The PDK used here is IHP SG13G2 with a modified .lib file: the timing, capacitance and power values were changed, while the .lef, .gds and wire RC files are unchanged. All results below are for the modified .lib, and differ from what the original PDK gives.

File: config.mk
export PLATFORM = ihp-sg13g2
export DESIGN_NAME = multi_timer_flat
export DESIGN_NICKNAME = d
export VERILOG_FILES = /design/src/rtl/multi_timer_if.sv /design/src/rtl/multi_timer.sv /design/src/flat_wrapper.sv
export SDC_FILE = /design/constraint.sdc
export NUM_CORES = 1
export LEC_CHECK = 0
export BUFFER_PORTS_ARGS = -buffer_cell sg13g2_buf_4
export CAP_MARGIN = 20
export CORE_MARGIN = 20
export CORE_UTILIZATION = 44
export CTS_CLUSTER_DIAMETER = 200
export DETAILED_ROUTE_END_ITERATION = 10
export LIB_FILES = /design/modified/sg13g2_stdcell_typ_1p20V_25C.lib
export MAX_ROUTING_LAYER = Metal4
export PLACE_DENSITY = 0.73
export SKIP_LAST_GASP = 1
export SLEW_MARGIN = 30
export SYNTH_ARGS = -nofsm -noshare
export SYNTH_HDL_FRONTEND = slang
export SYNTH_SLANG_ARGS = --single-unit
File: constraint.sdc
create_clock -name clk -period 1.8 [get_ports clk]
set_input_delay 0.09 -clock clk [delete_from_list [all_inputs] [get_ports clk]]
set_output_delay 0.09 -clock clk [all_outputs]
set_load 0.1 [all_outputs]
File: src/rtl/multi_timer_if.sv
// multi_timer register bus: word-addressed reads/writes
// plus the per-channel and combined interrupt outputs.
interface multi_timer_if #(
  parameter int NUM_CH = 4,
  parameter int CH_AW  = (NUM_CH > 1) ? $clog2(NUM_CH) : 1
);
  logic [CH_AW+1:0]  addr;
  logic              we;
  logic [31:0]       wd;
  logic [31:0]       rd;
  logic [NUM_CH-1:0] irq_vec;
  logic              irq;

  modport master (
    output addr, we, wd,
    input  rd, irq_vec, irq
  );

  modport slave (
    input  addr, we, wd,
    output rd, irq_vec, irq
  );
endinterface

File: src/rtl/multi_timer.sv
// multi_timer: NUM_CH prescaled down-counters with one-shot or
// periodic reload, sticky W1C pending flags and a masked IRQ.
module multi_timer #(
  parameter int NUM_CH = 4,
  parameter int WIDTH  = 32,
  parameter int CH_AW  = (NUM_CH > 1) ? $clog2(NUM_CH) : 1
) (
  input logic         clk,
  input logic         rst_n,
  multi_timer_if.slave bus
);

  typedef enum logic [1:0] {
    IDLE = 2'd0,
    LOAD = 2'd1,
    CNT  = 2'd2,
    EXP  = 2'd3
  } state_t;

  state_t            state  [NUM_CH];
  logic [7:0]        psc    [NUM_CH];
  logic [7:0]        pre    [NUM_CH];
  logic [WIDTH-1:0]  preset [NUM_CH];
  logic [WIDTH-1:0]  count  [NUM_CH];
  logic [NUM_CH-1:0] en;
  logic [NUM_CH-1:0] mode;
  logic [NUM_CH-1:0] im;
  logic [NUM_CH-1:0] pend;

  logic [CH_AW-1:0]  ch;
  logic [1:0]        rsel;
  logic              ch_ok;
  logic [NUM_CH-1:0] sel;
  logic [NUM_CH-1:0] tick;

  assign ch    = bus.addr[CH_AW+1:2];
  assign rsel  = bus.addr[1:0];
  assign ch_ok = {1'b0, ch} < (CH_AW+1)'(NUM_CH);

  // per-channel write select and prescaler tick
  always_comb begin
    for (int c = 0; c < NUM_CH; c++) begin
      sel[c]  = bus.we && ch_ok && (ch == CH_AW'(c));
      tick[c] = (pre[c] == psc[c]);
    end
  end

  // channel FSMs, then register writes (a write overrides FSM updates)
  always_ff @(posedge clk or negedge rst_n) begin
    if (!rst_n) begin
      en   <= '0;
      mode <= '0;
      im   <= '0;
      pend <= '0;
      for (int c = 0; c < NUM_CH; c++) begin
        state[c]  <= IDLE;
        psc[c]    <= '0;
        pre[c]    <= '0;
        preset[c] <= '0;
        count[c]  <= '0;
      end
    end else begin
      for (int c = 0; c < NUM_CH; c++) begin
        if (sel[c] && rsel == 2'd3 && bus.wd[0])
          pend[c] <= 1'b0;
        unique case (state[c])
          IDLE: begin
            if (en[c])
              state[c] <= LOAD;
          end
          LOAD: begin
            count[c] <= preset[c];
            pre[c]   <= '0;
            state[c] <= CNT;
          end
          CNT: begin
            if (!en[c]) begin
              state[c] <= IDLE;
            end else if (tick[c]) begin
              pre[c] <= '0;
              if (count[c] <= WIDTH'(1)) begin
                count[c] <= '0;
                pend[c]  <= 1'b1;
                state[c] <= EXP;
              end else begin
                count[c] <= count[c] - WIDTH'(1);
              end
            end else begin
              pre[c] <= pre[c] + 8'd1;
            end
          end
          EXP: begin
            if (!mode[c])
              en[c] <= 1'b0;
            state[c] <= (mode[c] && en[c]) ? LOAD : IDLE;
          end
          default: state[c] <= IDLE;
        endcase
        if (sel[c] && rsel == 2'd0) begin
          en[c]   <= bus.wd[0];
          mode[c] <= bus.wd[1];
          im[c]   <= bus.wd[3];
          psc[c]  <= bus.wd[15:8];
        end
        if (sel[c] && rsel == 2'd1)
          preset[c] <= bus.wd[WIDTH-1:0];
      end
    end
  end

  // read mux, zero for absent channels
  always_comb begin
    bus.rd = '0;
    if (ch_ok) begin
      unique case (rsel)
        2'd0: bus.rd = {16'b0, psc[ch], 4'b0,
                        im[ch], 1'b0, mode[ch], en[ch]};
        2'd1: bus.rd[WIDTH-1:0] = preset[ch];
        2'd2: bus.rd[WIDTH-1:0] = count[ch];
        2'd3: bus.rd[0] = pend[ch];
      endcase
    end
  end

  assign bus.irq_vec = pend & im;
  assign bus.irq     = |(pend & im);

endmodule

File: src/flat_wrapper.sv
// flat-port wrapper written by rule: the top's interface ports become plain ports
module multi_timer_flat 
#(
  parameter int NUM_CH = 4,
  parameter int WIDTH  = 32,
  parameter int CH_AW  = (NUM_CH > 1) ? $clog2(NUM_CH) : 1
)
  (clk, rst_n, bus_addr, bus_we, bus_wd, bus_rd, bus_irq_vec, bus_irq);
  multi_timer_if #(.NUM_CH(NUM_CH), .CH_AW(CH_AW)) bus_i ();
  input logic clk;
  input logic rst_n;
  input wire logic [$bits(bus_i.addr)-1:0] bus_addr;
  input wire logic [$bits(bus_i.we)-1:0] bus_we;
  input wire logic [$bits(bus_i.wd)-1:0] bus_wd;
  output wire logic [$bits(bus_i.rd)-1:0] bus_rd;
  output wire logic [$bits(bus_i.irq_vec)-1:0] bus_irq_vec;
  output wire logic [$bits(bus_i.irq)-1:0] bus_irq;
  assign bus_i.addr = bus_addr;
  assign bus_i.we = bus_we;
  assign bus_i.wd = bus_wd;
  assign bus_rd = bus_i.rd;
  assign bus_irq_vec = bus_i.irq_vec;
  assign bus_irq = bus_i.irq;
  multi_timer #(.NUM_CH(NUM_CH), .WIDTH(WIDTH), .CH_AW(CH_AW)) u_core (.clk(clk), .rst_n(rst_n), .bus(bus_i));
endmodule
File: ihp-sg13g2_excerpts/config.mk
# Some lines of ihp-sg13g2/config.mk
# The design's config.mk overrides what is set with ?=.
export DONT_USE_CELLS += \
sg13g2_lgcp_1 \
sg13g2_sighold \
sg13g2_slgcp_1 \
sg13g2_dfrbp_2
export MIN_ROUTING_LAYER    ?= Metal2
export MAX_ROUTING_LAYER    ?= Metal5
File: ihp-sg13g2_excerpts/tech.lef
# Some lines of ihp-sg13g2/lef/sg13g2_tech.lef
LAYER Metal1
  TYPE ROUTING ;
  DIRECTION HORIZONTAL ;
  PITCH 0.42 ;
  WIDTH 0.16 ;
END Metal1
LAYER Metal2
  TYPE ROUTING ;
  DIRECTION VERTICAL ;
  PITCH 0.48 ;
  WIDTH 0.20 ;
END Metal2
LAYER Metal3
  TYPE ROUTING ;
  DIRECTION HORIZONTAL ;
  PITCH 0.42 ;
  WIDTH 0.20 ;
END Metal3
LAYER Metal4
  TYPE ROUTING ;
  DIRECTION VERTICAL ;
  PITCH 0.48 ;
  WIDTH 0.20 ;
END Metal4
LAYER Metal5
  TYPE ROUTING ;
  DIRECTION HORIZONTAL ;
  PITCH 0.42 ;
  WIDTH 0.20 ;
END Metal5
# Some lines of ihp-sg13g2/lef/sg13g2_stdcell.lef
SITE CoreSite
  CLASS CORE ;
  SIZE 0.48 BY 3.78 ;
END CoreSite
File: ihp-sg13g2_excerpts/setRC.tcl
# Some lines of ihp-sg13g2/setRC.tcl
# Resistance in kohm and capacitance in pF, per um of wire. Final timing uses extracted values instead.
set_layer_rc -layer Metal2 -resistance 2.53519E-03 -capacitance 1.69121E-04
set_layer_rc -layer Metal3 -resistance 1.54329E-03 -capacitance 1.82832E-04
set_layer_rc -layer Metal4 -resistance 6.31424E-04 -capacitance 1.66454E-04
set_layer_rc -layer Metal5 -resistance 6.84051E-04 -capacitance 8.57431E-05
set_wire_rc -signal -resistance 2.07259E-03 -capacitance 1.73072E-04
set_wire_rc -clock -resistance 2.48603E-03 -capacitance 1.44812E-04
File: ihp-sg13g2_excerpts/modified/cells.lib
/* modified .lib: these are not the original PDK's values */
/* Excerpt of the modified library that the flow read. It holds, for a selection of cell families,
   the type with the most instances after synthesis of run 1. It also covers part of the worst setup
   path after synthesis of run 1. Some of that path's arcs have their delay table, with only the
   index points near the path's slews and loads. Of an arc's conditions, only those that set its
   delay on the path are kept. The other tables are samples, cut to their first index points. Other
   cells, attributes and tables are omitted. */
/* /design/modified/sg13g2_stdcell_typ_1p20V_25C.lib (modified) */
library (sg13g2_stdcell_typ_1p20V_25C) {
  delay_model : table_lookup;
  capacitive_load_unit (1,pf);
  leakage_power_unit : "1pW";
  time_unit : "1ns";
  voltage_unit : "1V";
  nom_voltage : 1.2;
  power_lut_template (POWER_7x7ds1) {
    variable_1 : input_transition_time;
    variable_2 : total_output_net_capacitance;
  }
  lu_table_template (TIMING_DELAY_7x7ds1) {
    variable_1 : input_net_transition;
    variable_2 : total_output_net_capacitance;
  }
  power_lut_template (passive_POWER_7x1ds1) {
    variable_1 : input_transition_time;
  }
  cell (sg13g2_a21oi_1) {
    area : 9.072;
    pin (Y) {
      direction : "output";
      function : "!((A1*A2)+B1)";
      timing () {
        related_pin : "A2";
        timing_sense : negative_unate;
        timing_type : combinational;
        cell_fall (TIMING_DELAY_7x7ds1) {
          index_1 ("0.0186, 0.0966, 0.174");
          index_2 ("0.001, 0.0234");
          values ( \
            "0.0266731, 0.0843282", \
            "0.0442404, 0.107106", \
            "0.0557881, 0.126833" \
          );
        }
      }
    }
    pin (A1) {
      direction : "input";
      capacitance : 0.00379754;
    }
    pin (A2) {
      direction : "input";
      capacitance : 0.00384236;
    }
    pin (B1) {
      direction : "input";
      capacitance : 0.00362665;
    }
  }
  cell (sg13g2_a22oi_1) {
    area : 10.8486;
    cell_leakage_power : 197.188;
    pin (Y) {
      direction : "output";
      function : "!((A1*A2)+(B1*B2))";
    }
    pin (A1) {
      direction : "input";
      capacitance : 0.00391055;
    }
    pin (A2) {
      direction : "input";
      capacitance : 0.00390057;
    }
    pin (B1) {
      direction : "input";
      capacitance : 0.00382772;
    }
    pin (B2) {
      direction : "input";
      capacitance : 0.00379939;
    }
  }
  cell (sg13g2_and2_1) {
    area : 9.072;
    cell_leakage_power : 199.535;
    pin (X) {
      direction : "output";
      function : "(A*B)";
      timing () {
        related_pin : "A";
        timing_sense : positive_unate;
        timing_type : combinational;
        cell_rise (TIMING_DELAY_7x7ds1) {
          index_1 ("0.0186, 0.0966");
          index_2 ("0.001, 0.0234, 0.039");
          values ( \
            "0.0430934, 0.0878033, 0.11621", \
            "0.0640167, 0.109359, 0.137717" \
          );
        }
      }
    }
    pin (A) {
      direction : "input";
      capacitance : 0.00335618;
    }
    pin (B) {
      direction : "input";
      capacitance : 0.00334768;
    }
  }
  cell (sg13g2_buf_1) {
    area : 7.2576;
    cell_leakage_power : 244.904;
    pin (X) {
      direction : "output";
      function : "A";
      timing () {
        related_pin : "A";
        timing_sense : positive_unate;
        timing_type : combinational;
        cell_rise (TIMING_DELAY_7x7ds1) {
          index_1 ("0.0186, 0.0966, 0.174");
          index_2 ("0.039, 0.0648, 0.108");
          values ( \
            "0.119168, 0.173114, 0.263227", \
            "0.144656, 0.198517, 0.288768", \
            "0.160757, 0.214709, 0.304839" \
          );
        }
      }
    }
    pin (A) {
      direction : "input";
      capacitance : 0.00296504;
    }
  }
  cell (sg13g2_buf_2) {
    area : 9.072;
    pin (X) {
      direction : "output";
      function : "A";
      timing () {
        related_pin : "A";
        timing_sense : positive_unate;
        timing_type : combinational;
        cell_rise (TIMING_DELAY_7x7ds1) {
          index_1 ("0.174, 0.3294");
          index_2 ("0.078, 0.1296");
          values ( \
            "0.17566, 0.229652", \
            "0.204591, 0.258269" \
          );
        }
      }
    }
    pin (A) {
      direction : "input";
      capacitance : 0.00343123;
    }
  }
  cell (sg13g2_dfrbpq_1) {
    area : 48.9888;
    cell_leakage_power : 724.933;
    pin (Q) {
      direction : "output";
      function : "IQ";
      timing () {
        related_pin : "CLK";
        timing_sense : non_unate;
        timing_type : rising_edge;
        cell_rise (TIMING_DELAY_7x7ds1) {
          index_1 ("0.0186, 0.0966, 0.174");
          index_2 ("0.001, 0.0234, 0.039");
          values ( \
            "0.162564, 0.230418, 0.275467", \
            "0.201638, 0.27009, 0.315259", \
            "0.228334, 0.29666, 0.341818" \
          );
        }
      }
    }
    pin (CLK) {
      direction : "input";
      capacitance : 0.00387755;
      internal_power () {
        rise_power (passive_POWER_7x1ds1) {
          index_1 ("0.0186, 0.0966, 0.174");
          values ( \
            "0.00673855, 0.0065029, 0.00651901" \
          );
        }
      }
    }
    pin (D) {
      direction : "input";
      capacitance : 0.00198747;
    }
    pin (RESET_B) {
      direction : "input";
      capacitance : 0.00712132;
    }
    ff (IQ,IQN) {
      clear : "RESET_B'";
      clocked_on : "CLK";
      next_state : "D";
    }
  }
  cell (sg13g2_inv_1) {
    area : 5.4432;
    cell_leakage_power : 100.175;
    pin (Y) {
      direction : "output";
      function : "!(A)";
      timing () {
        related_pin : "A";
        timing_sense : negative_unate;
        timing_type : combinational;
        cell_rise (TIMING_DELAY_7x7ds1) {
          index_1 ("0.0186, 0.0966");
          index_2 ("0.001, 0.0234");
          values ( \
            "0.0150122, 0.0619747", \
            "0.0290784, 0.0929867" \
          );
        }
      }
    }
    pin (A) {
      direction : "input";
      capacitance : 0.00389973;
    }
  }
  cell (sg13g2_mux2_1) {
    area : 18.144;
    cell_leakage_power : 300.534;
    pin (X) {
      direction : "output";
      function : "(!S*A0)+(S*A1)";
      internal_power () {
        related_pin : "S";
        rise_power (POWER_7x7ds1) {
          index_1 ("0.0186, 0.0966, 0.174");
          index_2 ("0.001, 0.0234");
          values ( \
            "0.00553683, 0.005769", \
            "0.00548111, 0.00570151", \
            "0.00546208, 0.00563929" \
          );
        }
      }
    }
    pin (A0) {
      direction : "input";
      capacitance : 0.00369813;
    }
    pin (A1) {
      direction : "input";
      capacitance : 0.00383653;
    }
    pin (S) {
      direction : "input";
      capacitance : 0.00671691;
    }
  }
  cell (sg13g2_mux4_1) {
    area : 38.1024;
    pin (X) {
      direction : "output";
      function : "(A0*(!S0*!S1))+(A1*(S0*!S1))+(A2*(!S0*S1))+(A3*(S0*S1))";
      timing () {
        related_pin : "S1";
        timing_sense : positive_unate;
        timing_type : combinational;
        when : "(!A1 * A3 * S0)";
        cell_rise (TIMING_DELAY_7x7ds1) {
          index_1 ("0.174, 0.3294, 0.6408");
          index_2 ("0.001, 0.0234, 0.039");
          values ( \
            "0.0903149, 0.149592, 0.182558", \
            "0.110907, 0.172608, 0.205669", \
            "0.13934, 0.206886, 0.239823" \
          );
        }
      }
    }
    pin (A0) {
      direction : "input";
      capacitance : 0.00370059;
    }
    pin (A1) {
      direction : "input";
      capacitance : 0.00367045;
    }
    pin (A2) {
      direction : "input";
      capacitance : 0.0036988;
    }
    pin (A3) {
      direction : "input";
      capacitance : 0.00378094;
    }
    pin (S0) {
      direction : "input";
      capacitance : 0.0109709;
    }
    pin (S1) {
      direction : "input";
      capacitance : 0.00667401;
    }
  }
  cell (sg13g2_nand2_1) {
    area : 7.2576;
    cell_leakage_power : 145.43;
    pin (Y) {
      direction : "output";
      function : "!(A*B)";
      timing () {
        related_pin : "A";
        timing_sense : negative_unate;
        timing_type : combinational;
        cell_rise (TIMING_DELAY_7x7ds1) {
          index_1 ("0.0186, 0.0966, 0.174");
          index_2 ("0.001, 0.0234, 0.039");
          values ( \
            "0.0131764, 0.050379, 0.0754557", \
            "0.0253492, 0.0751175, 0.101089", \
            "0.031424, 0.0947186, 0.123792" \
          );
        }
      }
    }
    pin (A) {
      direction : "input";
      capacitance : 0.00369399;
    }
    pin (B) {
      direction : "input";
      capacitance : 0.00381199;
    }
  }
  cell (sg13g2_nor2_1) {
    area : 7.2576;
    cell_leakage_power : 111.117;
    pin (Y) {
      direction : "output";
      function : "!(A+B)";
      timing () {
        related_pin : "A";
        timing_sense : negative_unate;
        timing_type : combinational;
        cell_rise (TIMING_DELAY_7x7ds1) {
          index_1 ("0.0186, 0.0966, 0.174");
          index_2 ("0.001, 0.0234, 0.039");
          values ( \
            "0.0457232, 0.18848, 0.286339", \
            "0.0715156, 0.222404, 0.320592", \
            "0.0855301, 0.252004, 0.351444" \
          );
        }
      }
    }
    pin (A) {
      direction : "input";
      capacitance : 0.00346638;
    }
    pin (B) {
      direction : "input";
      capacitance : 0.00332773;
    }
  }
  cell (sg13g2_o21ai_1) {
    area : 9.072;
    cell_leakage_power : 231.751;
    pin (Y) {
      direction : "output";
      function : "!((A1+A2)*B1)";
      timing () {
        related_pin : "A2";
        timing_sense : negative_unate;
        timing_type : combinational;
        cell_rise (TIMING_DELAY_7x7ds1) {
          index_1 ("0.0186, 0.0966");
          index_2 ("0.0648, 0.108");
          values ( \
            "0.435964, 0.693611", \
            "0.467369, 0.72561" \
          );
        }
      }
      internal_power () {
        related_pin : "B1";
        rise_power (POWER_7x7ds1) {
          index_1 ("0.0186, 0.0966");
          index_2 ("0.001, 0.0234");
          values ( \
            "0.00146722, 0.00191215", \
            "0.00133435, 0.00170767" \
          );
        }
      }
    }
    pin (A1) {
      direction : "input";
      capacitance : 0.0032704;
    }
    pin (A2) {
      direction : "input";
      capacitance : 0.00324038;
    }
    pin (B1) {
      direction : "input";
      capacitance : 0.00311334;
    }
  }
  cell (sg13g2_or2_1) {
    area : 9.072;
    cell_leakage_power : 121.789;
    pin (X) {
      direction : "output";
      function : "(A+B)";
      timing () {
        related_pin : "A";
        timing_sense : positive_unate;
        timing_type : combinational;
        cell_rise (TIMING_DELAY_7x7ds1) {
          index_1 ("0.0186, 0.0966");
          index_2 ("0.001, 0.0234, 0.039");
          values ( \
            "0.0332564, 0.0721812, 0.0978067", \
            "0.0551829, 0.0944165, 0.120073" \
          );
        }
      }
    }
    pin (A) {
      direction : "input";
      capacitance : 0.00291312;
    }
    pin (B) {
      direction : "input";
      capacitance : 0.0027106;
    }
  }
  cell (sg13g2_xor2_1) {
    area : 14.5152;
    cell_leakage_power : 256.896;
    pin (X) {
      direction : "output";
      function : "(A^B)";
      timing () {
        related_pin : "A";
        timing_sense : non_unate;
        timing_type : combinational;
        cell_rise (TIMING_DELAY_7x7ds1) {
          index_1 ("0.0186, 0.0966, 0.174");
          index_2 ("0.001, 0.0234");
          values ( \
            "0.062837, 0.204014", \
            "0.0934534, 0.239431", \
            "0.11219, 0.269244" \
          );
        }
      }
    }
    pin (A) {
      direction : "input";
      capacitance : 0.00712413;
    }
    pin (B) {
      direction : "input";
      capacitance : 0.00636816;
    }
  }
}
Results with the modified .lib:
# == Cells and area after synthesis of run 1, for the excerpt's cell types ==
# synth_cell_usage
cell_type,count,total_area_um2
dfrbpq_1,344,16852.1
buf_1,208,1509.6
o21ai_1,207,1877.9
mux2_1,169,3066.3
a22oi_1,122,1323.5
nor2_1,113,820.1
nand2_1,106,769.3
mux4_1,77,2933.9
a21oi_1,65,589.7
inv_1,65,353.8
xor2_1,47,682.2
buf_2,27,244.9
and2_1,21,190.5
or2_1,16,145.2
other types (20),397,4332.8
total,1984,35691.9

# == Worst setup path after synthesis of run 1, arc by arc ==
# Ideal clock, no wire load.
# synth_launch
kind,input -> output
port_arrival_ns,0.0900
# synth_path_arcs
cell_type,pins,edges,input_transition_ns,output_load_pF,cell_delay_ns,t_out_ns
buf_1,A->X,rise->rise,0.0000,0.0562,0.1492,0.2392
buf_2,A->X,rise->rise,0.1772,0.1005,0.1998,0.4390
buf_1,A->X,rise->rise,0.1599,0.0675,0.2173,0.6563
mux4_1,S1->X,rise->rise,0.2113,0.0039,0.1030,0.7593
a21oi_1,A2->Y,rise->fall,0.0347,0.0031,0.0357,0.7950
o21ai_1,A2->Y,fall->rise,0.0353,0.1000,0.6527,1.4478
# synth_capture
arrival_time_ns,1.4478
required_time_ns,1.7100
setup_slack_ns,0.2622

Results with the modified .lib:
==> results.py, run 1 <==
metrics = {
    "outcome": {
        "status": "completed",
    },
    "timing": {
        "rsz0062_at_grt": "false",
        "min_period_ns": 1.68,
        "maxSlewViolCount": 0,
        "worstMarginPinSlew_ns": 0.491,
        "skew_ns": 0.00836,
        "max_clock_freq_ghz": 0.594,
        "maxSlewHeadroom": 0.804,
        "setup_viol": 0,
        "min_period_over_period": 0.935,
        "setup-tns-final_ns": 0,
        "final_hold_viol_count": 0,
        "drv_fanout": 0,
    },
    "worst_setup_path": {
        "crit_arrival_ns": 1.77,
        "cp-end-kind": "register",
        "rr_endpoint": "u_core.count[122]",
        "reg2reg_depth": 8,
        "r2r_slack_ns": 0.12,
        "start_kind": "register",
        "worstSetupEndpoint": "u_core.count[122]",
        "rr_startpoint": "u_core.count[109]",
        "startpoint": "u_core.count[109]",
        "setup.worst_path.class": "register to register",
        "required_ns": 1.89,
        "cp_max_fo": 8,
    },
    "floorplanning": {
        "ios": 76,
        "tapCellCount": 0,
        "dieArea_um2": 106000,
        "initial_core_util": 0.448,
        "die_w_um": 325,
        "die_h_um": 325,
        "fp-row-count": 74,
        "core_area_um2": 79600,
    },
    "placed_design": {
        "port_buffers": 75,
        "place_hpwl_um": 72600,
        "dpl-instance-area_um2": 37300,
        "gp_congestion": 0.710,
    },
    "logic_synthesis": {
        "avgSynthCellArea_um2": 18.0,
        "synthesis.nets": 2023,
        "ys_seq_area_frac": 0.472,
        "synthCells": 1984,
        "synth_top_area_frac": 0.472,
        "yosysUniqueCellTypes": 34,
        "ys.flop_type": "dfrbpq_1",
        "ys_warn_count": 1,
        "ys_ff_latch": 344,
        "synth_area_leaders": "dfrbpq_1 47%, mux2_1 8.6%, mux4_1 8.2%",
        "yosysTopAreaCell": "dfrbpq_1",
        "netlist_area_um2": 35700,
    },
    "global_route": {
        "grtUsageTotal": 0.153,
        "antenna_found_initial": 0,
        "grt-ovfl-total": 0,
        "grt_pass1_vias": 16914,
        "grt_max_degree": 9,
        "grt_pass1_wl_um": 135000,
    },
    "clocking": {
        "clock_sinks": 344,
        "cts_buffer_depth": 3,
        "ctsRootBufferMaster": "buf_16",
        "cts_tree": "done",
        "htree_levels": 3,
        "clk_pin_slew_ns": 0.02,
        "post-cts-setup-buffers": 0,
        "insertion_delay_ns": 0.22,
        "cts_buffers": 52,
    },
    "power_and_ir_drop": {
        "p_int_mw": 13.8,
        "power_density_nw_per_um2": 601,
        "p_leak_nw": 5350,
        "clockPowerShare": 0.257,
        "switching_share": 0.430,
        "combPwrFrac": 0.316,
        "switchingPower_mw": 10.4,
        "vdd_ir_drop_max_v": 0.00984,
        "seqPwrFrac": 0.428,
    },
    "routing": {
        "vias_per_cell": 7.91,
        "ant_nets": 0,
        "dr.pass1.iters": 5,
        "routed_wl_um": 92600,
        "route.detailed.drc": 0,
        "dr.first_iter.drc_count": 1568,
        "num_vias": 17350,
        "wire_per_inst_um": 42.2,
    },
    "layout": {
        "final_common_cell": "dfrbpq_1",
        "n_antenna_cell": 0,
        "area_delta_synth_final_pct": 12.7,
        "nNetsFinal": 2229,
        "layout_common_cells": "344 x dfrbpq_1, 245 x buf_1, 207 x o21ai_1",
        "fin_area_um2": 40200,
        "drive_above_1_share": 0.0926,
        "finish.utilization": 0.505,
    },
    "run": {
        "maxCapViolations": 0,
    },
    "min_path": {
        "hp-class": "primary input to register",
    },
}
[registers in the layout, summed over array words and instances, names as in the netlist]
register / cells
u_core.pend: 4
u_core.psc: 32
u_core.im: 4
u_core.count: 128
u_core.en: 4
u_core.state: 8
u_core.pre: 32
u_core.preset: 128
u_core.mode: 4
[logic make-up after synthesis]
family / after synthesis / share of synthesized area
AOI/OAI and AO/OA: 445 / 0.125
xor gates and xnor gates: 54 / 0.0220
buffers and inverters: 306 / 0.0618
DFF: 344 / 0.472
muxes: 246 / 0.168
and+or+nand+nor: 589 / 0.151
[through the flow]
step	worst slack [ns]	total power, mW	instances	hold WS, ns
global placement	0.264	17.3	2116	0.234
detailed placement	0.200	17.6	2116	0.237
global route	0.0177	25.1	2193	0.00848
finish	0.118	24.2	2193	0.0371
floorplan	0.262	14.7	1984	0.172
CTS	0.158	23.9	2191	0.000562
[worst min path at each step]
stage,from,end,slack [ns],cells past startpoint
6_report,bus_wd[2],u_core.preset[34],0.04,2
5_1_grt,bus_wd[2],u_core.preset[98],0.008,2
4_1_cts,bus_wd[29],u_core.preset[61],0.0006,2
3_5_place_dp,bus_wd[31],u_core.preset[31],0.24,3
3_3_place_gp,bus_wd[31],u_core.preset[31],0.23,3
2_1_floorplan,bus_wd[31],u_core.preset[31],0.17,2
[per-layer routing]
metal	routed length, um	global-route usage
Metal5	0	-
Metal4	7800	0.00963
Metal3	41000	0.175
Metal2	43700	0.269
[layout make-up]
class	count	area, um2
fillers	4296	39400
inverters	65	354
repair buffers	393	3810
clock buffers	57	2590
multi-input cells	1334	16600
flip-flops and latches	344	16900
[cell usage after synthesis (28+ instances only)]
master and instances:
a21o_1 45, a21oi_1 65, a22oi_1 122, buf_1 208, dfrbpq_1 344, inv_1 65, mux2_1 169, mux4_1 77
nand2_1 106, nand3_1 58, nand4_1 28, nor2_1 113, nor2b_1 31, nor3_1 108, nor4_1 43, o21ai_1 207
xor2_1 47
[worst max-delay path, cell delays in order (launching register included)]
cell      delay, ns
dfrbpq_1       0.26
nor4_1         0.37
nand4_1        0.14
nor4_2         0.19
buf_1          0.15
buf_1          0.19
nor3_1         0.10
o21ai_1        0.10
o21ai_1        0.05
[repair_timing]
action / CTS / global route
hold buffers: 18 / 2
hold endpoints to repair: 52 / 4
gates resized for setup: 0 / 0
setup endpoints to repair: 0 / 0
[power groups by stage]
stage | combinational, mW | sequential, mW | clock, mW
2_1_floorplan | 5.54 | 9.13 | 0
3_3_place_gp | 7.12 | 10.2 | 0
3_5_place_dp | 7.32 | 10.3 | 0
4_1_cts | 7.42 | 10.3 | 6.17
5_1_grt | 8.16 | 10.5 | 6.44
6_report | 7.64 | 10.3 | 6.21
No activity file was read; power rests on OpenSTA's default activity.
==> inputs of run 2 (changes only) <==
ABC_CLOCK_PERIOD_IN_PS = 1420   (was not set)
PLACE_DENSITY = 0.76   (was 0.73)
clock period = 1.42 ns   (was 1.8 ns; I/O delays follow)
Results with the modified .lib:
==> run 2 against run 1 <==
Net effect:
- the run now ends with setup timing unresolved
- combinational power rose by 44%
- worst hold slack improved by 0.013 ns
- flip-flop and latch count did not move
- first-iteration DRC count increased by 20%
- die area did not move
- total power is 30% higher
- critical path depth is 1 higher
- clock-buffer cell count stayed put
- clock skew up 0.0019 ns
- critical path type unchanged
==> results.py, run 2 (synthesis gave the netlist of run 1 again) <==
metrics = {
    "routing": {
        "dr.pass1.iters": 5,
        "wire_per_inst_um": 39.7,
        "routed_wl_um": 93500,
        "dr.first_iter.drc_count": 1877,
        "route.detailed.drc": 0,
        "vias_per_cell": 7.75,
        "ant_nets": 0,
        "num_vias": 18262,
    },
    "layout": {
        "finish.utilization": 0.532,
        "register_area_um2": 16900,
        "layout_common_cells": "339 x dfrbpq_1, 326 x buf_1, 207 x o21ai_1",
        "final_common_cell": "dfrbpq_1",
        "n_antenna_cell": 0,
        "multi_input_area_um2": 17000,
        "area_delta_synth_final_pct": 18.6,
        "nNetsFinal": 2392,
        "fillerInstances": 4134,
        "stdcell_count": 2356,
        "reg_top3": "u_core.count (128), u_core.preset (128)",
        "drive_above_1_share": 0.137,
    },
    "run": {
        "maxCapViolations": 0,
    },
    "worst_setup_path": {
        "setup.worst_path.class": "register to register",
        "start_kind": "register",
        "cp_max_fo": 5,
        "cp-end-kind": "register",
        "required_ns": 1.52,
        "reg2reg_depth": 9,
        "crit_arrival_ns": 1.55,
    },
    "clocking": {
        "ctsRootBufferMaster": "buf_16",
        "htree_levels": 3,
        "cts_buffer_depth": 3,
        "cts_tree": "done",
        "clk_pin_slew_ns": 0.02,
        "cts_buffers": 52,
        "insertion_delay_ns": 0.22,
        "clock_sinks": 344,
    },
    "global_route": {
        "antenna_found_initial": 0,
        "grt-ovfl-total": 0,
        "grt_pass1_vias": 17189,
        "grtUsageTotal": 0.155,
        "grt_max_degree": 9,
        "grt_pass1_wl_um": 137000,
    },
    "timing": {
        "setup-tns-final_ns": -0.279,
        "min_period_ns": 1.45,
        "min_period_over_period": 1.02,
        "drv_fanout": 0,
        "setup_viol": 22,
        "maxSlewViolCount": 0,
        "worstMarginPinSlew_ns": 0.334,
        "max_clock_freq_ghz": 0.689,
        "setup_ws_ns": -0.0306,
        "final_hold_viol_count": 0,
        "maxSlewHeadroom": 0.867,
        "rsz0062_at_grt": "true",
        "skew_ns": 0.0103,
    },
    "placed_design": {
        "port_buffers": 75,
        "place_hpwl_um": 73800,
        "gp_congestion": 0.743,
        "numPlacedInstances": 2252,
    },
    "floorplanning": {
        "initial_core_util": 0.448,
        "ios": 76,
        "dieArea_um2": 106000,
        "tapCellCount": 0,
        "fp-row-count": 74,
        "core_area_um2": 79600,
        "die_w_um": 325,
        "die_h_um": 325,
    },
    "power_and_ir_drop": {
        "vdd_ir_drop_max_v": 0.0182,
        "power_density_nw_per_um2": 744,
        "p_leak_nw": 5180,
    },
    "outcome": {
        "status": "finished with violations",
        "failed_checks": "setup timing",
    },
    "min_path": {
        "hold_path_depth": 2,
        "hp-class": "primary input to register",
    },
}
run 2: where the power goes:
| part | switching, mW | internal (mW) |
|---|---|---|
| Clock | 3.67 | 4.16 |
| Combinational | 7.63 | 3.37 |
| Sequential | 2.23 | 10.4 |
run 2: final timing paths:
kind	startpoint	slack [ns]	end
setup / recovery	u_core.count[108]	-0.03	u_core.count[119]
hold / removal	bus_wd[12]	0.05	u_core.psc[4]
setup reg to reg	u_core.count[108]	-0.03	u_core.count[119]
hold reg to reg	u_core.count[49]	0.30	u_core.count[49]
max in group asynchronous	rst_n	0.80	u_core.count[34]
min in group asynchronous	rst_n	0.07	u_core.preset[18]
run 2: layout make-up:
type                       count  area share
multi-input combinational   1334       0.401
sequential                   344       0.398
timing repair buffer         556       0.131
clock buffer                  57      0.0611
inverter                      65     0.00836
run 2: per-layer routing:
metal   vias to the layer above  wire length (um)  global-route usage
Metal1                     8248                 -                   -
Metal2                     8785             43700               0.272
Metal3                     1229             40700               0.172
Metal4                        0              9140              0.0151
Metal5                        -                 0                   -
run 2: per-stage QoR:
step / hold WS (ns) / worst slack [ns] / instance area [um2] / power [mW]
floorplan: 0.153 / 0.0325 / 35700 / 18.6
global placement: 0.214 / -0.217 / 38700 / 22.5
detailed placement: 0.215 / -0.221 / 38700 / 22.9
CTS: 0.000372 / -0.0239 / 41700 / 30.8
global route: 0.00127 / -0.106 / 42300 / 32.7
finish: 0.0502 / -0.0306 / 42300 / 31.5
run 2: critical path, cell delays in order, from the launching register on:
cell	delay, ns
dfrbpq_2	0.19
nor4_2	0.31
buf_2	0.13
nand4_1	0.09
buf_1	0.10
buf_1	0.06
or4_2	0.20
nand2_1	0.08
o21ai_1	0.08
a21o_1	0.08
run 2: timing repair:
item                                   in CTS  in global routing
resized for setup                          12                 47
endpoints found under the hold margin      84                 16
setup endpoints to repair                  65                118
hold buffers                               21                  7
pin swaps                                   7                 34
gates cloned                                0                  0
setup buffers                               4                 15
==> inputs of run 3 (changes only) <==
CORE_UTILIZATION = 40   (was 44)
PLACE_DENSITY = 0.71   (was 0.76)
Results with the modified .lib:
==> run 3 against run 2 <==
Net effect:
- the flow now finishes without violations
- die area increased by 8.7%
- global-route usage fell by 1.3 points
- register-to-register slack better by 0.04 ns
- sequential power about the same
- clock power up 0.5%
- combinational power hardly changed
- clock skew fell by 0.00056 ns
- critical path type unchanged
- critical endpoint is now u_core.count[104]
- largest power group unchanged
- highest routed layer unchanged
==> results.py, run 3 (synthesis gave the netlist of run 1 again) <==
metrics = {
    "worst_setup_path": {
        "start_kind": "register",
        "crit_arrival_ns": 1.50,
        "setup.worst_path.class": "register to register",
        "cp_max_fo": 8,
        "r2r_slack_ns": 0.007,
        "cp-end-kind": "register",
        "required_ns": 1.50,
    },
    "layout": {
        "reg_top3": "u_core.count (128), u_core.preset (128)",
        "drive_above_1_share": 0.130,
        "finish.utilization": 0.481,
        "final_common_cell": "buf_1",
        "area_delta_synth_final_pct": 18.7,
        "nNetsFinal": 2405,
        "layout_common_cells": "356 x buf_1, 343 x dfrbpq_1, 207 x o21ai_1",
        "n_antenna_cell": 0,
    },
    "placed_design": {
        "place_hpwl_um": 74700,
        "pre_cts_ws_ns": -0.101,
        "gp_congestion": 0.671,
        "port_buffers": 75,
    },
    "timing": {
        "setup_ws_ns": 0.00651,
        "rsz0062_at_grt": "true",
        "setup-tns-final_ns": 0,
        "final_hold_viol_count": 0,
        "worstMarginPinSlew_ns": 0.276,
        "maxSlewHeadroom": 0.890,
        "min_period_over_period": 0.995,
        "max_clock_freq_ghz": 0.707,
        "maxSlewViolCount": 0,
        "skew_ns": 0.00975,
        "setup_viol": 0,
        "fin_hold_ws_ns": 0.0437,
        "min_period_ns": 1.41,
        "drv_fanout": 0,
    },
    "routing": {
        "num_vias": 17813,
        "route.detailed.drc": 0,
        "dr.pass1.iters": 5,
        "wire_per_inst_um": 39.5,
        "ant_nets": 0,
        "dr.first_iter.drc_count": 1476,
        "vias_per_cell": 7.52,
        "routed_wl_um": 93600,
    },
    "floorplanning": {
        "tapCellCount": 0,
        "core_area_um2": 88000,
        "die_w_um": 339,
        "ios": 76,
        "fp-row-count": 78,
        "die_h_um": 339,
        "initial_core_util": 0.406,
        "dieArea_um2": 115000,
    },
    "global_route": {
        "grtUsageTotal": 0.142,
        "grt-ovfl-total": 0,
        "grt_pass1_vias": 17031,
        "grt_pass1_wl_um": 136000,
        "antenna_found_initial": 0,
        "grt_max_degree": 9,
    },
    "clocking": {
        "ctsRootBufferMaster": "buf_16",
        "htree_levels": 3,
        "insertion_delay_ns": 0.22,
        "cts_buffers": 52,
        "cts_buffer_depth": 3,
        "clk_pin_slew_ns": 0.02,
        "clock_sinks": 344,
        "cts_tree": "done",
    },
    "outcome": {
        "status": "completed",
    },
    "power_and_ir_drop": {
        "vdd_ir_drop_max_v": 0.0236,
        "power_density_nw_per_um2": 745,
        "p_leak_nw": 6210,
    },
    "run": {
        "maxCapViolations": 0,
    },
    "min_path": {
        "hp-class": "primary input to register",
    },
}
==> run 3: cell count changes in the layout (fill, tap and decap cells not counted) <==
cell / previous run / this run
buf_16: 57 / 58
nor4_2: 30 / 31
nor4_1: 24 / 23
nor2b_2: 4 / 2
nor3_1: 96 / 93
dfrbpq_2: 5 / 1
buf_4: 105 / 101
nor2b_1: 28 / 30
nor3_2: 17 / 20
buf_1: 326 / 356
dfrbpq_1: 339 / 343
buf_8: 23 / 21
dlygate4sd3_1: 28 / 23
buf_2: 74 / 67
==> run 3: worst max-delay path: stages, from the launching register on <==
cell and delay (ns):
dfrbpq_2 0.19, nor4_2 0.24, buf_2 0.11, nand4_1 0.10
nor4_2 0.20, nor2_1 0.14, buf_8 0.09, buf_8 0.06
a22oi_1 0.06, o21ai_1 0.07
==> run 3: layout make-up <==
class | instances | area [um2]
clock buffers | 57 | 2590
fillers | 4821 | 45700
inverters | 65 | 354
multi-input cells | 1334 | 17000
flip-flops and latches | 344 | 16900
repair buffers | 569 | 5570
==> run 3: stage by stage <==
step,instances,instance area [um2],power (mW)
4_1_cts,2357,41800,31.0
3_3_place_gp,2277,38800,22.8
5_1_grt,2369,42400,32.9
6_report,2369,42400,31.6
2_1_floorplan,1984,35700,18.6
3_5_place_dp,2277,38800,23.1
==> run 3: worst paths after layout <==
| kind | start | cells past startpoint | end |
|---|---|---|---|
| worst max-delay path | u_core.count[111] | 9 | u_core.count[104] |
| worst min-delay path | bus_wd[9] | 2 | u_core.psc[17] |
| worst max register to register | u_core.count[111] | 9 | u_core.count[104] |
| worst min register to register | u_core.count[56] | 1 | u_core.count[56] |
| max in group asynchronous | rst_n | 4 | u_core.psc[19] |
| min in group asynchronous | rst_n | 2 | u_core.preset[33] |
==> run 3: timing repair <==
item                                    4_1_cts  5_1_grt
endpoints found under the setup margin       74       94
pin swaps                                     2       31
gates resized for setup                       4       59
setup buffers                                 1       12
hold endpoints to repair                     83        1
hold buffers                                 22        1
==> run 3: metal layers <==
layer | share of wire | vias up | track usage | routed length [um]
Metal1 | - | 8302 | - | -
Metal2 | 0.48 | 8515 | 0.250 | 44600
Metal3 | 0.44 | 996 | 0.159 | 41100
Metal4 | 0.085 | 0 | 0.0116 | 7930
Metal5 | 0 | - | - | 0
==> run 3: report_power, final <==
group	total [mW]	internal (mW)	switching (mW)
clock network	7.87	4.16	3.71
registers	12.6	10.4	2.12
logic	11.1	3.43	7.69
